### src/rtl/pipe_hazard_ctrl.sv
// Pipeline hazard sequencer: per-stage hold/bubble and PC write enable, load-use stalls,
// EX redirects, LM/SM micro-sequencing and saturating stall/flush counters.
module pipe_hazard_ctrl #(
  parameter int NUM_PR = 6,
  parameter int CNT_W  = 16
) (
  input  logic              clk,
  input  logic              reset,
  input  logic              rr_valid,
  input  logic [2:0]        rr_src_a,
  input  logic              rr_use_a,
  input  logic [2:0]        rr_src_b,
  input  logic              rr_use_b,
  input  logic              rr_is_multi,
  input  logic [7:0]        rr_mask,
  input  logic              ex_valid,
  input  logic              ex_is_load,
  input  logic              ex_wr,
  input  logic [2:0]        ex_dst,
  input  logic              ex_redirect,
  output logic              pc_write,
  output logic [NUM_PR-1:0] pr_hold,
  output logic [NUM_PR-1:0] pr_bubble,
  output logic              multi_busy,
  output logic [2:0]        multi_reg,
  output logic              multi_last,
  output logic [CNT_W-1:0]  stall_cnt,
  output logic [CNT_W-1:0]  flush_cnt
);

  typedef enum logic {RUN, MULTI} state_t;

  state_t           state_reg, state_next;
  logic [7:0]       mask_reg, mask_next;
  logic [CNT_W-1:0] stall_cnt_reg, flush_cnt_reg;
  logic             hz, enter_multi, stall_evt;
  logic [7:0]       cur_mask, rest_mask;
  logic [2:0]       low_idx;

  assign hz = rr_valid & ex_valid & ex_is_load & ex_wr &
              ((rr_use_a & (rr_src_a == ex_dst)) | (rr_use_b & (rr_src_b == ex_dst)));

  assign enter_multi = (state_reg == RUN) & rr_valid & rr_is_multi & (|rr_mask) &
                       ~hz & ~ex_redirect;

  assign stall_evt = (state_reg == RUN) & hz & ~ex_redirect;

  // On the entry cycle the first transfer comes straight from the RR mask.
  assign cur_mask  = (state_reg == MULTI) ? mask_reg : rr_mask;
  assign rest_mask = cur_mask & (cur_mask - 8'd1);

  always_comb begin
    low_idx = 3'd0;
    for (int i = 7; i >= 0; i--) begin
      if (cur_mask[i]) low_idx = 3'(i);
    end
  end

  always_comb begin
    pc_write   = 1'b1;
    pr_hold    = '0;
    pr_bubble  = '0;
    multi_busy = 1'b0;
    multi_reg  = 3'd0;
    multi_last = 1'b0;
    state_next = state_reg;
    mask_next  = mask_reg;
    if (reset) begin
      pc_write   = 1'b0;
      pr_bubble  = '1;
      state_next = RUN;
      mask_next  = 8'd0;
    end else if (ex_redirect) begin
      pr_bubble[2:0] = 3'b111;
      state_next     = RUN;
      mask_next      = 8'd0;
    end else if ((state_reg == MULTI) || enter_multi) begin
      multi_busy = 1'b1;
      multi_reg  = low_idx;
      if (rest_mask != 8'd0) begin
        pc_write     = 1'b0;
        pr_hold[1:0] = 2'b11;
        state_next   = MULTI;
        mask_next    = rest_mask;
      end else begin
        multi_last = 1'b1;
        state_next = RUN;
        mask_next  = 8'd0;
      end
    end else if (hz) begin
      pc_write     = 1'b0;
      pr_hold[1:0] = 2'b11;
      pr_bubble[2] = 1'b1;
    end
  end

  always_ff @(posedge clk) begin
    if (reset) begin
      state_reg     <= RUN;
      mask_reg      <= 8'd0;
      stall_cnt_reg <= '0;
      flush_cnt_reg <= '0;
    end else begin
      state_reg <= state_next;
      mask_reg  <= mask_next;
      if (stall_evt && (stall_cnt_reg != '1)) stall_cnt_reg <= stall_cnt_reg + 1'b1;
      if (ex_redirect && (flush_cnt_reg != '1)) flush_cnt_reg <= flush_cnt_reg + 1'b1;
    end
  end

  assign stall_cnt = stall_cnt_reg;
  assign flush_cnt = flush_cnt_reg;

endmodule

### config.mk
export PLATFORM = ihp-sg13g2
export DESIGN_NAME = pipe_hazard_ctrl
export DESIGN_NICKNAME = d
export VERILOG_FILES = /design/src/rtl/pipe_hazard_ctrl.sv
export SDC_FILE = /design/constraint.sdc
export NUM_CORES = 1
export LEC_CHECK = 0
export ABC_AREA = 1
export BUFFER_PORTS_ARGS = -buffer_cell sg13g2_buf_2
export CAP_MARGIN = 25
export CORE_MARGIN = 22
export CORE_UTILIZATION = 45
export DETAILED_ROUTE_END_ITERATION = 6
export PLACE_DENSITY_LB_ADDON = 0.25
export SETUP_SLACK_MARGIN = 0.15
export SLEW_MARGIN = 40
export SYNTH_ARGS = -nofsm -noshare
export SYNTH_HDL_FRONTEND = slang
export SYNTH_SLANG_ARGS = --single-unit
### constraint.sdc
create_clock -name clk -period 2.1 [get_ports clk]
set_input_delay 0.21 -clock clk [delete_from_list [all_inputs] [get_ports clk]]
set_output_delay 0.21 -clock clk [all_outputs]
set_load 0.005 [all_outputs]
==> run_results.csv, run 1 <==
group,metric,value,unit
sta,hold_violations,0,
critical_path,endpoint_kind,"output pin",
global_route,grt_max_degree,9,
clock_network,clk_latency,0.23,ns
placement,numPortBuffers,72,
power,power.density,259.4,nW/um^2
critical_path,cpMaxStageDelayCell,"dfrbpq_2",
synthesis,synth_ff_type,"dfrbpq_1",
drt,vias,2420,
drt,via_per_inst,5.138,
clock_network,postCtsHoldBufs,0,
die,rows,26,
clock_network,clock-sinks,40,
synthesis,synth_area_leader_cell,"dfrbpq_1",
critical_path,cp_common_cell,"inv_1",
synthesis,syn_inst,341,
clock_network,clockRootBuffer,"buf_4",
die,die-width,144.9,um
layout,fin_util,0.5751,
power,leakage,278.8,nW
layout,fin_nets,500,
sta,drv_fanout,0,
sta,max_freq,0.5580,GHz
critical_path,slowest_delay,0.23,ns
layout,finalNonFillerCells,471,
sta,rsz0062_at_grt,"yes",
critical_path,worstPathCellList,"inv_1 -> nand2_1 -> inv_1 -> nor2_2 -> inv_1 -> nor2_2 -> nand2_1 -> o21ai_1 -> nand4_1 -> nor2_1 -> nor3_1 -> and2_1 -> buf_2",
job,cap_violations,0,
drt,drcViolationCount,0,
critical_path,arrival,1.58,ns
sta,maxSlewViolCount,0,
die,fp.dieArea,21010,sq um
synthesis,synth-seq-cells,40,
critical_path,path_max_fanout,8,
sta,setup_viol,0,
sta,skew,0.006464,ns
critical_path,path_delay_family,"simple AND/OR/NAND/NOR gates",
synthesis,syn_area_per_cell,13.45,sq um
synthesis,synthesis.area,4585,sq um
die,ios,77,
synthesis,synthTopCellsByArea,"dfrbpq_1 (43%), nand2_1 (7.8%), a21oi_1 (7.1%)",
placement,dpl.cell_count,451,
die,die-height,144.9,um
layout,drive_gt1_frac,0.2335,
layout,antenna_cells,0,
critical_path,startpoint_type,"register",
outcome,status,"completed",
global_route,first_global_vias,2466,
critical_path,worstPathRequired,1.89,ns
global_route,antenna_found_initial,0,
sta,fin_setup_tns,0,ns
global_route,grt_first_pass_wirelength,15130,um
die,core_area,9907,sq um
clock_network,clk_pin_slew,0.04,ns
drt,drt_iter0_markers,143,
min_path,holdCritPathClass,"input port to register",
power,vdd_drop_max,2.274,mV
layout,areaGrowthSynthToFinish,24.26,%
critical_path,critPathBufInv,4,
clock_network,cts_max_path_buffers,2,
synthesis,synth.most_common_cell,"nand2_1",
die,nWellTaps,0,
sta,worst_pin_slew,0.1880,ns
global_route,grt_overflow,0,
synthesis,synth-seq-area-share,0.4274,
clock_network,htreeDepth,3,
sta,period_minus_slack,1.792,ns
synthesis,ys_warn_count,1,
sta,fin_crit_sh,0.8535,
synthesis,synth_top_area_share,0.4274,
global_route,grt_usage,0.06333,
die,start_util,0.4628,
drt,firstDrtPassIters,4,
sta,maxSlewHeadroom,0.9250,
layout,fillCellCount,593,
drt,ant_nets,0,
clock_network,tritoncts,"done",
placement,place.gp.congestion,0.5495,
synthesis,synthTopCellsByCount,"nand2_1 (49), dfrbpq_1 (40), inv_1 (40), nor2_1 (40), a21oi_1 (36)",
drt,drt_wl_total,9611,um
placement,dp_hpwl,7901,um
clock_network,cts_made_buffers,9,
drt,routedWlPerCell,20.41,um
synthesis,synth_cell_types,27,
power,finalPower,1.478,mW
critical_path,critPathKind,"register to output pin",
layout make-up:
type	count	area (sq um)	share of cell area
clock buffers	9	130.6	0.02293
inverters	42	232.2	0.04076
multi-input cells	237	2188	0.3841
tie cells	44	319.3	0.05605
repair buffers	99	865.5	0.1519
flip-flops and latches	40	1961	0.3443
routing by layer:
layer,vias up,routed length (um),share of wire,track usage
Metal2,1046,5122,0.53,0.1559
Metal1,1336,-,-,-
Metal3,38,4254,0.44,0.1018
Metal5,-,0,0,0
Metal4,0,234,0.024,0.002409
stage by stage:
stage	instance area [sq um]	setup WS (ns)	hold WS, ns
3_5_place_dp	5450	0.1333	0.2856
3_3_place_gp	5450	0.2203	0.2836
2_1_floorplan	4890	0.5698	0.2659
5_1_grt	5697	0.1401	0.2283
4_1_cts	5612	0.1976	0.2200
6_report	5697	0.3078	0.2279
path summary, 6_finish.rpt:
kind | endpoint | slack, ns | start | cells past startpoint
worst max-delay path | pr_hold[1] | 0.31 | state_reg | 13
worst min-delay path | stall_cnt[9] | 0.23 | reset | 4
worst max register to register | flush_cnt[11] | 0.32 | flush_cnt[0] | 16
worst min register to register | mask_reg[1] | 0.30 | mask_reg[1] | 2
power breakdown:
part           internal [mW]  total (mW)  switching (mW)
clock network          0.157       0.323           0.166
logic                 0.0447       0.112          0.0671
registers               1.04        1.04         0.00431
cells by family after synthesis:
kind of cell / Yosys count / share of synthesized area
simple gates: 168 / 0.3142
other cells: 2 / 0.003166
xor+xnor: 17 / 0.05382
compound gates: 52 / 0.1053
buf+inv: 62 / 0.09616
flops: 40 / 0.4274
what timing repair did:
| action | in CTS | in global routing |
|---|---|---|
| resized for setup | 1 | 6 |
| pin swaps | 2 | 5 |
| gates cloned | 0 | 0 |
| setup buffers | 3 | 8 |
| setup endpoints to repair | 9 | 22 |
tightest hold or removal path: stages:
cell	delay, ns
buf_2	0.09
inv_2	0.05
nand2_1	0.04
nor2b_1	0.03
cells in the final DEF (no fill, tap or decap), types with 5 or more instances in the layout:
master	instances
a21oi_1	36
buf_1	21
buf_2	77
buf_4	10
dfrbpq_1	39
inv_1	40
nand2_1	49
nand2_2	7
nand2b_1	12
nand3_1	24
nand4_1	6
nor2_1	38
nor3_1	9
nor3_2	5
o21ai_1	14
tiehi	40
xnor2_1	13
(Power assumes the default switching activity.)
==> run 2: changes to the inputs <==
Settings changed: CORE_UTILIZATION 45 to 30.
==> run 2 against run 1 <==
  * Combinational power grew 4%
  * Maximum frequency shrank 2.8%
  * Final cell count grew 0.42%
  * Core utilization shrank 19 points
  * Design area grew 0.83%
  * Critical path depth shrank 2
  * Sequential share of layout area shrank 0.22 points
  * Flip-flop and latch count is the same
  * Total power grew 1.4%
  * Non-clock buffer count grew 2
  * Largest cell class unchanged
==> run_results.csv, run 2 (synthesized netlist as in run 1, its figures left out) <==
group,metric,value,unit
critical_path,path_max_fanout,8,
global_route,first_global_vias,2451,
drt,routedWlPerCell,21.42,um
layout,finalNonFillerCells,473,
power,power_frac_seq,0.696,
sta,worst_pin_slew,0.2649,ns
power,clkPwrFrac,0.226,
power,comb_power_share,0.078,
die,rows,32,
power,power.density,260.9,nW/um^2
layout,drive_gt1_frac,0.2537,
layout,antenna_cells,0,
layout,areaGrowthSynthToFinish,25.29,%
outcome,status,"completed",
sta,fin_setup_tns,0,ns
job,cap_violations,0,
die,die-width,167.6,um
clock_network,tritoncts,"done",
power,leakage,585.9,nW
sta,setup_viol,0,
clock_network,cts_max_path_buffers,2,
drt,drt_wl_total,10130,um
placement,dp_hpwl,8239,um
clock_network,clk_latency,0.23,ns
sta,layout_setup_ws,0.2554,ns
die,fp.dieArea,28100,sq um
drt,vias,2433,
drt,drcViolationCount,0,
critical_path,startpoint_type,"register",
placement,place.gp.congestion,0.5278,
layout,mostFrequentLayoutCells,"buf_2 (76), nand2_1 (47), tiehi (40)",
layout,fin_nets,502,
drt,wl_metal3,4338,um
power,intPower,1.243,mW
global_route,grt_first_pass_wirelength,15800,um
clock_network,htreeDepth,3,
power,p_switching,254.7,uW
sta,maxSlewViolCount,0,
power,vdd_drop_max,3.435,mV
sta,max_freq,0.5421,GHz
drt,route.metal4.wl,118,um
global_route,grt_usage,0.04950,
layout,fillCellCount,1009,
sta,fin_crit_sh,0.8784,
drt,firstDrtPassIters,4,
drt,wl_metal2,5673,um
global_route,grt_overflow,0,
clock_network,clk_pin_slew,0.04,ns
sta,drv_fanout,0,
sta,rsz0062_at_grt,"no",
layout,fin_util,0.3850,
sta,hold-worst-slack,0.2921,ns
clock_network,postCtsHoldBufs,0,
drt,via_per_inst,5.144,
layout,final_common_cell,"buf_2",
drt,ant_nets,0,
clock_network,clockRootBuffer,"buf_4",
drt,drt_iter0_markers,128,
min_path,holdCritPathClass,"register to register",
sta,hold_violations,0,
global_route,antenna_found_initial,0,
sta,skew,0.004875,ns
critical_path,arrival,1.63,ns
die,start_util,0.3073,
sta,maxSlewHeadroom,0.8943,
placement,numPortBuffers,72,
critical_path,endpoint_kind,"output pin",
clock_network,cts_made_buffers,9,
critical_path,critPathKind,"register to output pin",
placement,dpl.cell_count,452,
power,swShare,0.1700,
global_route,grt_max_degree,9,
die,die-height,167.6,um
placement,place_ws,0.1606,ns
critical_path,worstPathRequired,1.89,ns
die,nWellTaps,0,
clock_network,clock-sinks,40,
sta,period_minus_slack,1.845,ns
die,ios,77,
die,core_area,14920,sq um
run 2: changes by cell type in the layout (fill, tap and decap cells not counted), sizes merged:
cell,previous run,this run
buf,108,110
run 2: worst max-delay path: stages, from the launching register on:
cell and delay [ns]:
dfrbpq_2 0.20, buf_4 0.10, o21ai_1 0.20, nand2_2 0.11
nor2_2 0.10, nor2_1 0.06, nor4_1 0.14, nand4_1 0.17
nor2_1 0.09, nor3_1 0.07, and2_2 0.10, buf_2 0.08
run 2: power groups by stage:
stage / clock network, mW / registers [mW] / logic (mW)
final: 0.338 / 1.04 / 0.117
after global routing: 0.380 / 1.04 / 0.133
after CTS: 0.351 / 1.04 / 0.114
after detailed placement: 0 / 1.06 / 0.112
after global placement: 0 / 1.05 / 0.111
after floorplan: 0 / 1.05 / 0.0677
run 2: final cells by class:
type | instances | area [sq um] | share of cell area
tie cells | 44 | 319.3 | 0.05559
clock buffers | 9 | 130.6 | 0.02274
flip-flops and latches | 40 | 1965 | 0.3421
inverters | 42 | 235.9 | 0.04106
repair buffers | 101 | 899.9 | 0.1567
multi-input cells | 237 | 2194 | 0.3819
run 2: final timing paths:
kind	start	to	slack [ns]	depth (start not counted)
worst max-delay path	state_reg	pr_hold[0]	0.26	11
worst min-delay path	mask_reg[1]	mask_reg[1]	0.29	2
worst max register to register	flush_cnt[1]	flush_cnt[7]	0.38	16
worst min register to register	mask_reg[1]	mask_reg[1]	0.29	2
run 2: what timing repair did:
action / in CTS / in global routing
pin swaps: 5 / 6
setup buffers: 6 / 6
endpoints found under the setup margin: 5 / 20
resized for setup: 3 / 15
run 2: stage by stage:
stage	cell area, sq um	total power, mW
6_report	5744	1.498
5_1_grt	5744	1.556
4_1_cts	5659	1.507
3_5_place_dp	5460	1.167
3_3_place_gp	5460	1.166
2_1_floorplan	4890	1.123
run 2: metal layers:
layer	vias up	share of wire	GRT usage
Metal1	1344	-	-
Metal2	1061	0.56	0.1227
Metal3	28	0.43	0.08013
Metal4	0	0.012	0
Metal5	-	0	0
==> run 3: changes to the inputs <==
Settings changed: ABC_AREA 1 to default.
==> run 3 against run 2 <==
  * Worst setup slack improved by 0.026 ns
  * Via count fell by 5.8%
  * Clock-buffer cell count did not move
  * Total power down 0.79%
  * Sequential power is essentially flat
  * First-iteration DRC count fell by 34%
  * Design area fell by 2.8%
  * Final cell count is 12% lower
  * Core utilization is 1.1 points lower
  * Critical path depth is 3 lower
  * Highest routed layer unchanged
==> run_results.csv, run 3 <==
group,metric,value,unit
synthesis,synth-seq-area-share,0.4277,
drt,drcViolationCount,0,
layout,fin_nets,447,
clock_network,clock-sinks,40,
die,start_util,0.3070,
sta,drv_fanout,0,
clock_network,cts-resized-gates,0,
clock_network,cts_max_path_buffers,2,
outcome,status,"completed",
die,rows,32,
drt,firstDrtPassIters,4,
drt,vias,2291,
layout,final_common_cell,"buf_2",
drt,drt_iter0_markers,84,
layout,drive_gt1_frac,0.2153,
clock_network,clockRootBuffer,"buf_4",
layout,mostFrequentLayoutCells,"buf_2 (73), nor2_1 (44), dfrbpq_1 (40), tiehi (40), nand4_1 (17)",
placement,dp_hpwl,8246,um
sta,setup_viol,0,
synthesis,syn_area_per_cell,15.27,sq um
layout,antenna_cells,0,
die,nWellTaps,0,
global_route,grt_max_degree,9,
critical_path,startpoint_type,"register",
synthesis,synthTopCellsByArea,"dfrbpq_1 (43%), nor2_1 (7.0%), xnor2_1 (5.1%)",
die,ios,77,
global_route,first_global_vias,2372,
global_route,grt_usage,0.05007,
critical_path,endpoint_kind,"output pin",
critical_path,worstPathRequired,1.89,ns
sta,maxSlewViolCount,0,
synthesis,synth_area_leader_cell,"dfrbpq_1",
die,fp.dieArea,28080,sq um
sta,fin_setup_tns,0,ns
clock_network,postCtsHoldBufs,0,
clock_network,tritoncts,"done",
layout,fin_util,0.3743,
drt,via_per_inst,5.481,
layout,finalNonFillerCells,418,
critical_path,arrival,1.61,ns
placement,dpl_cell_area,5452,sq um
synthesis,ys_warn_count,1,
sta,hold-worst-slack,0.2018,ns
sta,period_minus_slack,1.818,ns
synthesis,synth_cell_types,34,
clock_network,htreeDepth,3,
layout,fillCellCount,1017,
placement,place.gp.congestion,0.5296,
sta,skew,0.007173,ns
sta,worst_pin_slew,0.3466,ns
die,die-height,167.6,um
sta,hold_violations,0,
die,die-width,167.6,um
critical_path,path_max_fanout,8,
clock_network,clk_pin_slew,0.05,ns
synthesis,synth-seq-cells,40,
clock_network,cts_setup_buffers,0,
global_route,antenna_found_initial,0,
synthesis,synth_top_area_share,0.4277,
sta,rsz0062_at_grt,"no",
sta,layout_setup_ws,0.2817,ns
synthesis,synthTopCellsByCount,"nor2_1 (44), dfrbpq_1 (40), nand4_1 (17)",
clock_network,clk_latency,0.23,ns
sta,maxSlewHeadroom,0.8618,
clock_network,cts_made_buffers,9,
die,core_area,14920,sq um
power,power.density,266.2,nW/um^2
placement,place_ws,0.5002,ns
min_path,holdCritPathClass,"input port to register",
critical_path,critPathKind,"register to output pin",
drt,ant_nets,0,
layout,areaGrowthSynthToFinish,21.90,%
global_route,grt_overflow,0,
drt,routedWlPerCell,24.22,um
power,vdd_drop_max,4.383,mV
synthesis,synth.most_common_cell,"nor2_1",
sta,max_freq,0.5500,GHz
layout,final_area,5585,sq um
power,leakage,592.9,nW
power,finalPower,1.487,mW
global_route,grt_first_pass_wirelength,15650,um
job,cap_violations,0,
placement,dpl.cell_count,409,
drt,drt_wl_total,10130,um
placement,numPortBuffers,72,
synthesis,syn_inst,300,
sta,fin_crit_sh,0.8659,
synthesis,synth_ff_type,"dfrbpq_1",
synthesis,synthesis.area,4581,sq um
-- run 3: changes by cell type in the layout (fill, tap and decap cells not counted), sizes merged, moves of 6 or more --
cell,before,now
buf,110,95
a21oi,38,18
and2,4,15
nand4,6,17
and4,0,6
nand3,24,14
mux2,0,6
inv,42,13
xor2,4,16
nand2,56,13
-- run 3: where the power goes --
part,switching (mW),total [mW],internal (mW)
logic,0.0677,0.116,0.0483
registers,0.00440,1.04,1.04
clock network,0.173,0.330,0.157
total,0.245,1.49,1.24
-- run 3: path summary, 6_finish.rpt --
kind | cells after the start | endpoint | start | slack [ns]
min reg2reg | 2 | stall_cnt[15] | stall_cnt[15] | 0.31
max | 8 | pc_write | state_reg | 0.28
max reg2reg | 8 | stall_cnt[11] | state_reg | 0.60
min | 3 | mask_reg[2] | rr_mask[2] | 0.20
-- run 3: cell families after synthesis --
group           Yosys count  share of synthesized area
compound gates           36                    0.08197
xor+xnor                 32                     0.1014
buf+inv                  32                    0.05782
flops                    40                     0.4277
mux                       6                    0.02376
other cells               2                   0.003168
simple gates            152                     0.3042
-- run 3: worst max-delay path: stages, from the launching register on --
cell and delay (ns):
dfrbpq_1 0.25, buf_2 0.15, nor3_1 0.13, a21o_1 0.15
nand3b_1 0.16, a221oi_1 0.20, nand3_1 0.14, a21oi_1 0.10
buf_2 0.10
-- run 3: layout make-up --
cell class                      instances  area (sq um)  area share
Timing Repair Buffer                   86         756.6      0.1355
Tie cell                               44         319.3     0.05718
Sequential cell                        40          1960      0.3509
Inverter                               13         76.20     0.01365
Multi-Input combinational cell        226          2342      0.4194
Clock buffer                            9         130.6     0.02339
-- run 3: metal layers --
layer,GRT usage,share of wire,wire (um)
Metal3,0.07680,0.43,4307
Metal4,0,0.024,238
Metal2,0.1297,0.55,5580
Metal5,0,0,0
